### src/rtl/mux_scan_pkg.sv
// Shared mode encodings and width helpers for the scan selector.
package mux_scan_pkg;

    localparam logic MODE_MANUAL = 1'b0;
    localparam logic MODE_SCAN   = 1'b1;

    // $clog2 that never collapses to zero, so 1-channel or 1-deep builds still get a 1-bit field
    function automatic int unsigned clog2_min1(input int unsigned n);
        int unsigned r;
        r = (n <= 32'd2) ? 32'd1 : 32'($clog2(n));
        return r;
    endfunction

endpackage

### src/rtl/scan_sel_ctr.sv
// Channel pointer for the scan selector: manual load, round-robin dwell advance, sticky bad-load flag.
module scan_sel_ctr
    import mux_scan_pkg::*;
#(
    parameter int unsigned NCH   = 8,
    parameter int unsigned DWELL = 4,
    parameter int unsigned SELW  = clog2_min1(NCH)
) (
    input  logic            clk,
    input  logic            rst_n,
    input  logic            mode,
    input  logic            load,
    input  logic [SELW-1:0] sel_in,
    input  logic            hs,
    output logic [SELW-1:0] cur_sel,
    output logic            sel_err
);

    localparam int unsigned     DCW        = clog2_min1(DWELL);
    localparam logic [DCW-1:0]  DWELL_LAST = DCW'(DWELL - 1);
    localparam logic [SELW-1:0] SEL_LAST   = SELW'(NCH - 1);

    logic [DCW-1:0]  dwell_cnt;
    logic [DCW-1:0]  dwell_nxt;
    logic [SELW-1:0] sel_nxt;
    logic            err_nxt;
    logic            mode_q;
    logic            sel_ok;

    assign sel_ok = (32'(sel_in) < NCH);

    always_ff @(posedge clk or negedge rst_n) begin
        if (!rst_n) begin
            cur_sel   <= '0;
            dwell_cnt <= '0;
            sel_err   <= 1'b0;
            mode_q    <= MODE_MANUAL;
        end else begin
            cur_sel   <= sel_nxt;
            dwell_cnt <= dwell_nxt;
            sel_err   <= err_nxt;
            mode_q    <= mode;
        end
    end

    // Priority: valid load, then mode change / manual hold, then scan advance on handshake
    always_comb begin
        sel_nxt   = cur_sel;
        dwell_nxt = dwell_cnt;
        err_nxt   = sel_err;
        if (load && !sel_ok) begin
            err_nxt = 1'b1;
        end
        if (load && sel_ok) begin
            sel_nxt   = sel_in;
            dwell_nxt = '0;
        end else if ((mode != mode_q) || (mode == MODE_MANUAL)) begin
            dwell_nxt = '0;
        end else if (hs) begin
            if (dwell_cnt == DWELL_LAST) begin
                dwell_nxt = '0;
                sel_nxt   = (cur_sel == SEL_LAST) ? '0 : cur_sel + SELW'(1);
            end else begin
                dwell_nxt = dwell_cnt + DCW'(1);
            end
        end
    end

endmodule

### src/rtl/mux_scan_sel.sv
// N-channel W-bit registered selector with manual/auto-scan channel choice and a valid/ready output stage.
module mux_scan_sel
    import mux_scan_pkg::*;
#(
    parameter int unsigned NCH   = 8,
    parameter int unsigned W     = 8,
    parameter int unsigned DWELL = 4,
    parameter int unsigned SELW  = clog2_min1(NCH)
) (
    input  logic             clk,
    input  logic             rst_n,
    input  logic             en,
    input  logic             mode,
    input  logic             load,
    input  logic [SELW-1:0]  sel_in,
    input  logic [NCH*W-1:0] din,
    output logic [W-1:0]     dout,
    output logic [SELW-1:0]  dout_ch,
    output logic             dout_vld,
    input  logic             dout_rdy,
    output logic             sel_err
);

    logic [NCH-1:0][W-1:0] chan_c;
    logic [SELW-1:0]       cur_sel;
    logic                  hs_c;
    logic                  cap_c;

    assign chan_c = din;
    assign hs_c   = dout_vld && dout_rdy;
    assign cap_c  = en && (!dout_vld || dout_rdy);

    scan_sel_ctr #(
        .NCH   (NCH),
        .DWELL (DWELL),
        .SELW  (SELW)
    ) u_ctr (
        .clk     (clk),
        .rst_n   (rst_n),
        .mode    (mode),
        .load    (load),
        .sel_in  (sel_in),
        .hs      (hs_c),
        .cur_sel (cur_sel),
        .sel_err (sel_err)
    );

    // Output register: capture when the slot is free or being drained, else drop valid on a final accept
    always_ff @(posedge clk or negedge rst_n) begin
        if (!rst_n) begin
            dout     <= '0;
            dout_ch  <= '0;
            dout_vld <= 1'b0;
        end else if (cap_c) begin
            dout     <= chan_c[cur_sel];
            dout_ch  <= cur_sel;
            dout_vld <= 1'b1;
        end else if (hs_c) begin
            dout_vld <= 1'b0;
        end
    end

endmodule
### config.mk
export PLATFORM = ihp-sg13g2
export DESIGN_NAME = mux_scan_sel
export DESIGN_NICKNAME = d
export VERILOG_FILES = /design/src/rtl/mux_scan_pkg.sv /design/src/rtl/scan_sel_ctr.sv /design/src/rtl/mux_scan_sel.sv
export SDC_FILE = /design/constraint.sdc
export NUM_CORES = 1
export LEC_CHECK = 0
export ABC_AREA = 0
export BUFFER_PORTS_ARGS = -buffer_cell sg13g2_buf_2
export CORE_MARGIN = 35
export CORE_UTILIZATION = 40
export CTS_CLUSTER_DIAMETER = 60
export DETAILED_ROUTE_END_ITERATION = 10
export GPL_ROUTABILITY_DRIVEN = 0
export HOLD_SLACK_MARGIN = 0.15
export MAX_ROUTING_LAYER = Metal4
export PLACE_DENSITY = 0.75
export SYNTH_ARGS = -nofsm -noshare
export SYNTH_HDL_FRONTEND = slang
export SYNTH_SLANG_ARGS = --single-unit
### constraint.sdc
create_clock -name clk -period 1.7 [get_ports clk]
set_input_delay 0.085 -clock clk [delete_from_list [all_inputs] [get_ports clk]]
set_output_delay 0.085 -clock clk [all_outputs]
set_load 0.05 [all_outputs]
==> summary.txt, run 1 <==
Run status
  • Status: completed

Worst setup path
  • CP bufs+invs: 2
  • CP Capture Type: flop
  • CP top delay family: buffers and inverters
  • Crit path DAT: 1.52 ns
  • CP Cell Sequence: buf_1 -> nand2_1 -> nor3_1 -> xnor2_1 -> o21ai_1 -> dlygate4sd3_1
  • Crit path launch type: flop
  • Worst endpoint required time: between 1.5 and 2 ns
  • Crit path max-delay cell type: dlygate4sd3_1
  • Crit-path max cell delay: between 0.3 and 0.4 ns
  • Critical path peak fanout: 8
  • Crit Path Category: reg2reg

Global route
  • Largest net degree at the start of global routing: 9
  • Remaining Overflow, GRT: 0
  • Number of global-route vias before repair: 1524
  • Initial antenna violation count: 0
  • Total track usage: 0.0605
  • First-pass GRT wire length: 11.1 mm

Synth
  • Post-synth top area share: 0.332
  • Ys Warns: 1
  • Syn avg cell area: around 18 um2
  • Area of the mapped netlist: ~2700 um2
  • Synth Net Count: 222
  • #FFs+latches synth: 18
  • Post-Synthesis Cells: 149
  • Yosys top cell by area: dfrbpq_1
  • Synth unique cells: 18
  • Top post-synthesis cells by area: dfrbpq_1 (33%), o21ai_1 (15%), buf_16 (12%)
  • Share of the yosys chip area belonging to registers: 0.332
  • Prevailing post-synth register cell: dfrbpq_1
  • Most frequent cell after synthesis: o21ai_1
  • Synth top cells by count: o21ai_1 (44), nand2b_1 (23), dfrbpq_1 (18), nand2_1 (16), nand2b_2 (11)

Timing
  • Final setup viols: 0
  • Worst hold margin: approximately 0.17 ns
  • Clock skew: roughly 0.0022 ns
  • Worst slew pin tran: 0.324 ns
  • Final period utilization: 0.854
  • RSZ-0062 raised after global routing: no
  • Period minus WS final: 1.45 ns
  • Max-slew headroom: 0.871
  • Final worst slack: ~0.25 ns
  • Final hold vios: 0
  • F_max: 689 MHz
  • Final slew viol count: 0
  • Max-fanout violation count: 0
  • Total negative setup slack: 0 ns

Route
  • WL Metal3: about 4.0 mm
  • Metal2 Routed Length: between 3 and 4 mm
  • Drt drc: 0
  • Via count: 1367
  • 1st-pass router iterations: 4
  • Drt first-iter violations: 55
  • Final ANT Viol Nets: 0
  • WL final: slightly below 8 mm
  • Wirelength per Cell: ~30 um
  • Detailed-route vias per instance: between 5 and 6
  • Metal4 Wirelength: 67 um

Layout
  • Sequential cell area: approximately 900 um2
  • Final core utilization: 0.567
  • Cell Count, Final, Fillers Out: 260
  • Multi-input logic area: around 1400 um2
  • NumNets Final: about 330
  • Area Overhead vs Synth: 31.1%
  • Fraction of layout cells with a size suffix above 1: 0.408
  • Antenna cells: 0
  • # fillers: approximately 340

Clock network
  • CTS clk-pin slew, worst paths: approximately 0.04 ns
  • Skew-Pair Late Insertion Delay: 0.18 ns
  • CTS buffer count: 5
  • Deepest clock path buffer count: 2
  • H-Tree Depth: 2
  • # Post-CTS Setup Buffers: 0
  • # clock sinks: 18
  • CTS tree: done
  • Root Buffer: buf_4

Hold path
  • Worst Hold Class: in2reg

Placed design
  • Post-DP HPWL: approximately 6.7 mm
  • IO buf count: 84
  • Place WS: between 0.5 and 0.6 ns
  • Dpl cells: around 240

Flow run
  • Max-cap violation count: 0

Die
  • Tapcells: 0
  • Die W: between 150 and 200 um
  • Core Area: 6130 um2
  • # rows: 20
  • Die span in y: approximately 150 um
  • Initial Util: 0.433
  • Ports: 86
  • Die area: approximately 23000 um2

Power and ir drop
  • Pwr dens: around 370 nW/um2
  • Worst IR drop on VDD: ~1800 uV
  • LEAKAGE: between 150 and 200 nW
[final timing paths]
path / start / to / slack, ns / cells past startpoint
max in group asynchronous: rst_n / dout_ch[0] / 0.94 / 3
min in group asynchronous: rst_n / dout[0] / 0.47 / 2
max: u_ctr.cur_sel[1] / u_ctr.cur_sel[2] / 0.25 / 6
min: dout_rdy / u_ctr.dwell_cnt[0] / 0.17 / 4
max reg2reg: u_ctr.cur_sel[1] / u_ctr.cur_sel[2] / 0.25 / 6
min reg2reg: dout[1] / dout[1] / 0.28 / 2
[cell usage in the layout, fill, tap and decap left out]
cell	instances
buf_1	14
buf_2	89
buf_4	5
dfrbpq_1	18
dlygate4sd3_1	14
inv_1	2
inv_2	1
mux2_1	2
mux4_1	8
nand2_1	16
nand2b_1	23
nand2b_2	11
nand3_1	2
nor2_1	1
nor3_1	4
o21ai_1	44
tielo	1
xnor2_1	3
xor2_1	2
[metal layers]
metal / track usage / share of wire / vias up
Metal2: 0.0911 / 0.47 / 599
Metal4: 0 / 0.0087 / 0
Metal5: - / 0 / -
Metal3: 0.0841 / 0.52 / 8
Metal1: - / - / 760
[stage by stage]
step                total power [mW]  cell area (um2)
floorplan                      0.974             2650
global placement                1.05             3160
detailed placement              1.06             3160
CTS                             1.29             3480
global route                    1.33             3480
finish                          1.28             3480
[where the power goes]
group	internal [mW]	switching [mW]	total, mW
combinational	0.193	0.211	0.404
clock	0.111	0.0940	0.206
sequential	0.641	0.0252	0.667
[cell families after synthesis]
logic type,count (synthesis),synth area share
DFF,18,0.332
other,1,0.00274
AOI/OAI and AO/OA,44,0.150
buffers and inverters,14,0.153
and+or+nand+nor,57,0.206
xor gates and xnor gates,5,0.0274
muxes,10,0.129
[worst reg2reg max path: cells and delay by family, from the launching register on]
family	cells	stage delay [ns]
AO/OA/AOI/OAI	1	0.07
AND/OR/NAND/NOR	2	0.23
flip-flops	1	0.23
buffers and inverters	2	0.69
XOR/XNOR	1	0.12
[flip-flops by register name, summed over array words and instances (netlist names)]
name and cells:
dout_ch 3, u_ctr.dwell_cnt 2, dout 8, u_ctr.mode_q 1, dout_vld 1, u_ctr.cur_sel 3
[final cells by class]
type / instances / area share
sequential: 18 / 0.254
inverter: 1 / 0.00209
multi-input combinational: 116 / 0.391
clock inverter: 2 / 0.00313
clock buffer: 5 / 0.0209
timing repair buffer: 117 / 0.327
tie: 1 / 0.00209
[timing repair]
action	in CTS	in global routing
hold endpoints to repair	10	0
resized for setup	0	0
setup endpoints to repair	0	0
hold buffers	14	0
(Power assumes the default switching activity.)
==> run 2: changes to the inputs <==
--- a/config.mk
+++ b/config.mk
@@ -15,6 +15,7 @@
 export HOLD_SLACK_MARGIN = 0.15
 export MAX_ROUTING_LAYER = Metal4
 export PLACE_DENSITY = 0.75
+export REMOVE_ABC_BUFFERS = 1
 export SYNTH_ARGS = -nofsm -noshare
 export SYNTH_HDL_FRONTEND = slang
 export SYNTH_SLANG_ARGS = --single-unit
==> run 2 against run 1 <==
First-iteration DRC count fell by 35%. Critical endpoint unchanged. Largest cell class unchanged. Global-route usage down 0.23 points. Highest routed layer unchanged. Via count is 1.2% lower.
==> summary.txt, run 2 (same netlist as run 1, synthesis figures left out) <==
Run status
  • Status: completed (unchanged)

Die
  • Die W: 151 um (unchanged)
  • # rows: 20 (unchanged)
  • Ports: 86 (unchanged)
  • Die span in y: 151 um (unchanged)
  • Core Area: 6130 um2 (unchanged)
  • Die area: 22900 um2 (unchanged)
  • Initial Util: 0.433 (unchanged)
  • Tapcells: 0 (unchanged)

Route
  • Drt drc: 0 (unchanged)
  • WL final: 7.44 mm (was 7.74 mm)
  • 1st-pass router iterations: 4 (unchanged)
  • Drt first-iter violations: 36 (was 55)
  • Detailed-route vias per instance: 5.27 (was 5.26)
  • Final ANT Viol Nets: 0 (unchanged)
  • Wirelength per Cell: 29.1 um (was 29.8 um)
  • Via count: 1350 (was 1367)

Clock network
  • # Post-CTS Setup Buffers: 0 (unchanged)
  • Skew-Pair Late Insertion Delay: 0.18 ns (about the same)
  • CTS buffer count: 5 (unchanged)
  • Cts repair resizes: 0 (unchanged)
  • CTS Hold Bufs: 13 (was 14)
  • Root Buffer: buf_4 (unchanged)
  • H-Tree Depth: 2 (unchanged)
  • CTS tree: done (unchanged)
  • Deepest clock path buffer count: 2 (unchanged)
  • # clock sinks: 18 (unchanged)
  • CTS clk-pin slew, worst paths: 0.04 ns (about the same)

Power and ir drop
  • Worst IR drop on VDD: 4850 uV (was 1820 uV)
  • Pwr dens: 368 nW/um2 (was 367 nW/um2)
  • LEAKAGE: 192 nW (about the same)

Timing
  • Total negative setup slack: 0 ns (unchanged)
  • Worst slew pin tran: 0.286 ns (was 0.324 ns)
  • Clock skew: 0.00143 ns (was 0.00218 ns)
  • Period minus WS final: 1.40 ns (was 1.45 ns)
  • Max-slew headroom: 0.886 (was 0.871)
  • Final worst slack: 0.299 ns (was 0.248 ns)
  • Max-fanout violation count: 0 (unchanged)
  • Final hold vios: 0 (unchanged)
  • Final period utilization: 0.824 (was 0.854)
  • Final slew viol count: 0 (unchanged)
  • Final setup viols: 0 (unchanged)
  • F_max: 714 MHz (was 689 MHz)
  • RSZ-0062 raised after global routing: no (unchanged)

Hold path
  • Worst Hold Class: in2reg (unchanged)

Worst setup path
  • Crit path DAT: 1.47 ns (was 1.52 ns)
  • Worst endpoint required time: 1.76 ns (about the same)
  • Crit path launch type: flop (unchanged)
  • CP Capture Type: flop (unchanged)
  • Critical path peak fanout: 8 (unchanged)
  • Crit Path Category: reg2reg (unchanged)

Layout
  • Commonest non-fill, non-tap cell in the layout: buf_2 (unchanged)
  • Reg with most FFs: dout (unchanged)
  • Fraction of layout cells with a size suffix above 1: 0.414 (was 0.408)
  • Antenna cells: 0 (unchanged)
  • Largest regs: dout: 8 flops, dout_ch: 3 flops, u_ctr.cur_sel: 3 flops (unchanged)
  • Area Overhead vs Synth: 30.2% (was 31.1%)
  • Most frequent cells in the layout: buf_2 (88), o21ai_1 (44), nand2b_1 (23) (was buf_2 (89), o21ai_1 (44), nand2b_1 (23))
  • Max reg flops: 8 (unchanged)
  • NumNets Final: 329 (was 333)
  • # fillers: 351 (was 341)

Global route
  • Largest net degree at the start of global routing: 9 (unchanged)
  • Number of global-route vias before repair: 1437 (was 1524)
  • Initial antenna violation count: 0 (unchanged)
  • First-pass GRT wire length: 10.6 mm (was 11.1 mm)
  • Remaining Overflow, GRT: 0 (unchanged)
  • Total track usage: 0.0582 (was 0.0605)

Placed design
  • IO buf count: 84 (unchanged)
  • Place WS: 0.555 ns (was 0.562 ns)
  • Post-DP HPWL: 6.45 mm (was 6.71 mm)

Flow run
  • Max-cap violation count: 0 (unchanged)
[run 2: changes by cell type in the layout (fill, tap and decap cells not counted), sizes merged]
cell,delta
buf,-3
dlygate4sd3,-1
[run 2: worst max-delay path: stages, from the launching register on]
cell and delay (ns):
dfrbpq_1 0.26, buf_2 0.22, nand2_1 0.09, nor3_1 0.13
xnor2_1 0.12, o21ai_1 0.07, dlygate4sd3_1 0.39
[run 2: stage by stage]
| step | instances | power [mW] | area [um2] | util | hold WS, ns |
|---|---|---|---|---|---|
| after floorplan | 136 | 0.907 | 2260 | - | 0.117 |
| after global placement | 236 | 1.05 | 3160 | 0.515 | 0.194 |
| after detailed placement | 236 | 1.06 | 3160 | 0.515 | 0.194 |
| after CTS | 256 | 1.28 | 3450 | 0.563 | 0.216 |
| after global routing | 256 | 1.33 | 3450 | 0.563 | 0.245 |
| final | 256 | 1.27 | 3450 | 0.563 | 0.221 |
[run 2: final timing paths]
path                             startpoint          endpoint  slack [ns]  depth (start not counted)
setup / recovery           u_ctr.cur_sel[1]  u_ctr.cur_sel[2]        0.30                          6
max in group asynchronous             rst_n        dout_ch[0]        0.93                          3
hold reg to reg                     dout[2]           dout[2]        0.28                          2
hold / removal                     dout_rdy        dout_ch[0]        0.22                          4
min in group asynchronous             rst_n          dout_vld        0.47                          2
setup reg to reg           u_ctr.cur_sel[1]  u_ctr.cur_sel[2]        0.30                          6
[run 2: where the power goes]
group,internal [mW],switching [mW],total [mW]
Combinational,0.191,0.207,0.398
Clock,0.111,0.0953,0.207
Sequential,0.641,0.0256,0.667
Total,0.944,0.328,1.27
[run 2: area by class of cell]
type | count | area (um2) | share of cell area
clock buffer | 5 | 72.6 | 0.0210
timing repair buffer | 113 | 1110 | 0.323
multi-input combinational | 116 | 1360 | 0.394
sequential | 18 | 882 | 0.255
inverter | 1 | 7.26 | 0.00210
tie | 1 | 7.26 | 0.00210
clock inverter | 2 | 10.9 | 0.00315
[run 2: metal layers]
layer,wire (um),share of wire,up-vias,GRT usage
Metal1,-,-,753,-
Metal2,3400,0.46,585,0.0870
Metal3,3990,0.54,12,0.0814
Metal4,48,0.0065,0,0
Metal5,0,0,-,-
==> run 3: changes to the inputs <==
--- a/config.mk
+++ b/config.mk
@@ -14,7 +14,7 @@
 export GPL_ROUTABILITY_DRIVEN = 0
 export HOLD_SLACK_MARGIN = 0.15
 export MAX_ROUTING_LAYER = Metal4
-export PLACE_DENSITY = 0.75
+export PLACE_DENSITY = 0.78
 export REMOVE_ABC_BUFFERS = 1
 export SYNTH_ARGS = -nofsm -noshare
 export SYNTH_HDL_FRONTEND = slang
==> constraint.sdc (replaced) <==
create_clock -name clk -period 1.13 [get_ports clk]
set_input_delay 0.0565 -clock clk [delete_from_list [all_inputs] [get_ports clk]]
set_output_delay 0.0565 -clock clk [all_outputs]
set_load 0.05 [all_outputs]
==> run 3 against run 2 <==
Total power grew 51%. Sequential share of layout area grew 0.13 points. Global-route usage is essentially flat. Combinational power grew 50%. Worst setup slack lost 0.19 ns. Critical path depth is the same. Utilization shrank 0.30 points. Clock skew is essentially flat. First-iteration DRC count grew 36%. Clock power grew 54%. Final cell count shrank 0.39%. Largest power group unchanged.
==> summary.txt, run 3 (same netlist as run 1, synthesis figures left out) <==
Global route
  • Total track usage: 0.0582 (about the same)
  • Largest net degree at the start of global routing: 9 (unchanged)
  • Number of global-route vias before repair: 1405 (was 1437)
  • Initial antenna violation count: 0 (unchanged)
  • First-pass GRT wire length: 10.4 mm (was 10.6 mm)
  • Remaining Overflow, GRT: 0 (unchanged)

Power and ir drop
  • Switching Share: 0.260 (was 0.258)
  • Total power: 1.91 mW (was 1.27 mW)
  • Combinational share of power: 0.311 (was 0.313)
  • Worst IR drop on VDD: 5160 uV (was 4850 uV)
  • Internal: 1.42 mW (was 0.944 mW)
  • Sequential Power Share: 0.523 (was 0.524)
  • LEAKAGE: 195 nW (was 192 nW)
  • Pwr dens: 557 nW/um2 (was 368 nW/um2)
  • Clock power frac: 0.166 (was 0.163)
  • Sw power: 0.498 mW (was 0.328 mW)

Route
  • Top routing layer in use: Metal4 (unchanged)
  • 1st-pass router iterations: 4 (unchanged)
  • Detailed-route vias per instance: 5.20 (was 5.27)
  • Metal4 Wirelength: 39 um (was 48 um)
  • WL Metal3: 3.80 mm (was 3.99 mm)
  • Final ANT Viol Nets: 0 (unchanged)
  • WL final: 7.43 mm (was 7.44 mm)
  • Wirelength per Cell: 29.2 um (was 29.1 um)
  • Drt drc: 0 (unchanged)
  • Drt first-iter violations: 49 (was 36)
  • Via count: 1327 (was 1350)
  • Metal2 Routed Length: 3.59 mm (was 3.40 mm)

Placed design
  • Post-DP HPWL: 6.46 mm (was 6.45 mm)
  • Dpl cells: 237 (was 236)
  • IO buf count: 84 (unchanged)

Layout
  • Sequential cell area: 882 um2 (unchanged)
  • Antenna cells: 0 (unchanged)
  • # fillers: 337 (was 351)
  • Fraction of layout cells with a size suffix above 1: 0.420 (was 0.414)
  • Commonest non-fill, non-tap cell in the layout: buf_2 (unchanged)
  • Most frequent cells in the layout: buf_2 (88), o21ai_1 (44), nand2b_1 (23) (unchanged)
  • Reg with most FFs: dout (unchanged)
  • Cell Count, Final, Fillers Out: 255 (was 256)
  • Max reg flops: 8 (unchanged)
  • Largest regs: dout: 8 flops, dout_ch: 3 flops, u_ctr.cur_sel: 3 flops (unchanged)
  • Area Overhead vs Synth: 29.5% (was 30.2%)
  • Multi-input logic area: 1360 um2 (unchanged)
  • NumNets Final: 328 (was 329)

Timing
  • Max-slew headroom: 0.907 (was 0.886)
  • Final setup viols: 0 (unchanged)
  • Max-fanout violation count: 0 (unchanged)
  • Worst hold margin: 0.237 ns (was 0.221 ns)
  • Final slew viol count: 0 (unchanged)
  • Final hold vios: 0 (unchanged)
  • F_max: between 900 and 1000 MHz
  • Worst slew pin tran: 0.234 ns (was 0.286 ns)
  • Clock skew: 0.00155 ns (was 0.00143 ns)
  • Final period utilization: 0.900
  • RSZ-0062 raised after global routing: no (unchanged)
  • Period minus WS final: approximately 1.0 ns

Clock network
  • # Post-CTS Setup Buffers: 0 (unchanged)
  • Skew-Pair Late Insertion Delay: 0.19 ns (was 0.18 ns)
  • CTS tree: done (unchanged)
  • Root Buffer: buf_4 (unchanged)
  • CTS buffer count: 5 (unchanged)
  • CTS clk-pin slew, worst paths: 0.04 ns (about the same)
  • Deepest clock path buffer count: 2 (unchanged)
  • # clock sinks: 18 (unchanged)
  • H-Tree Depth: 2 (unchanged)

Worst setup path
  • Critical path peak fanout: 8 (unchanged)
  • Reg-to-Reg Start: u_ctr.cur_sel[0] (was u_ctr.cur_sel[1])
  • Worst endpoint required time: 1.20 ns (was 1.76 ns)
  • R2R Setup Slk: 0.13 ns (was 0.30 ns)
  • Crit Path Category: in2reg (was reg2reg)
  • CP Capture Type: flop (unchanged)
  • Crit. Startpoint: dout_rdy (was u_ctr.cur_sel[1])
  • CP Capture Point: dout_ch[1] (was u_ctr.cur_sel[2])
  • FF-to-FF path depth: 5 (was 6)
  • Crit path DAT: 1.09 ns (was 1.47 ns)
  • Crit path launch type: input pin (was flop)
  • Worst reg2reg path endpoint: u_ctr.cur_sel[2] (unchanged)

Die
  • Ports: 86 (unchanged)
  • Die span in y: 151 um (unchanged)
  • Tapcells: 0 (unchanged)
  • Die W: 151 um (unchanged)
  • Initial Util: 0.433 (unchanged)
  • Die area: 22900 um2 (unchanged)
  • # rows: 20 (unchanged)
  • Core Area: 6130 um2 (unchanged)

Run status
  • Status: completed (unchanged)

Hold path
  • Worst Hold Class: in2reg (unchanged)

Flow run
  • Max-cap violation count: 0 (unchanged)
[run 3: cell count changes in the layout (fill, tap and decap cells not counted), sizes merged]
cell         delta
buf             +1
dlygate4sd3     -2
[run 3: critical path, cell delays in order]
cell and delay (ns):
dlygate4sd3_1 0.36, buf_2 0.08, nand2b_1 0.10, nand2_1 0.14, buf_2 0.17, mux2_1 0.18
[run 3: repair_timing]
action	4_1_cts	5_1_grt
endpoints found under the setup margin	0	0
hold endpoints to repair	11	0
gates resized for setup	0	0
hold buffers	11	0
[run 3: layout make-up]
cell class / count / share of cell area
flip-flops and latches: 18 / 0.257
multi-input cells: 116 / 0.396
clock inverters: 2 / 0.00317
repair buffers: 112 / 0.319
clock buffers: 5 / 0.0211
inverters: 1 / 0.00211
tie cells: 1 / 0.00211
[run 3: power by group through the flow]
| stage | combinational (mW) | clock, mW | sequential (mW) |
|---|---|---|---|
| 6_report | 0.596 | 0.318 | 1.00 |
| 5_1_grt | 0.640 | 0.351 | 1.01 |
| 4_1_cts | 0.604 | 0.327 | 1.00 |
| 3_5_place_dp | 0.579 | 0 | 1.01 |
| 3_3_place_gp | 0.573 | 0 | 1.01 |
| 2_1_floorplan | 0.196 | 0 | 1.17 |
[run 3: stage by stage]
stage	cell area, um2	utilization	worst slack, ns	TNS, ns
2_1_floorplan	2260	-	-0.161	-1.41
3_3_place_gp	3170	0.517	0.179	0
3_5_place_dp	3170	0.517	0.150	0
4_1_cts	3430	0.560	0.128	0
5_1_grt	3430	0.560	0.0556	0
6_report	3430	0.560	0.113	0
[run 3: how the worst min path moves through the flow]
stage	cells after the start	end	startpoint	slack, ns
after floorplan	0	u_ctr.mode_q	mode	0.09
after global placement	1	u_ctr.mode_q	mode	0.16
after detailed placement	1	u_ctr.mode_q	mode	0.16
after CTS	4	dout[1]	din[17]	0.23
after global routing	4	dout[3]	din[3]	0.24
final	4	dout[1]	din[17]	0.24
[run 3: per-layer routing]
metal,track usage,vias up
Metal1,-,749
Metal2,0.0904,567
Metal3,0.0789,11
Metal4,0,0
Metal5,-,-
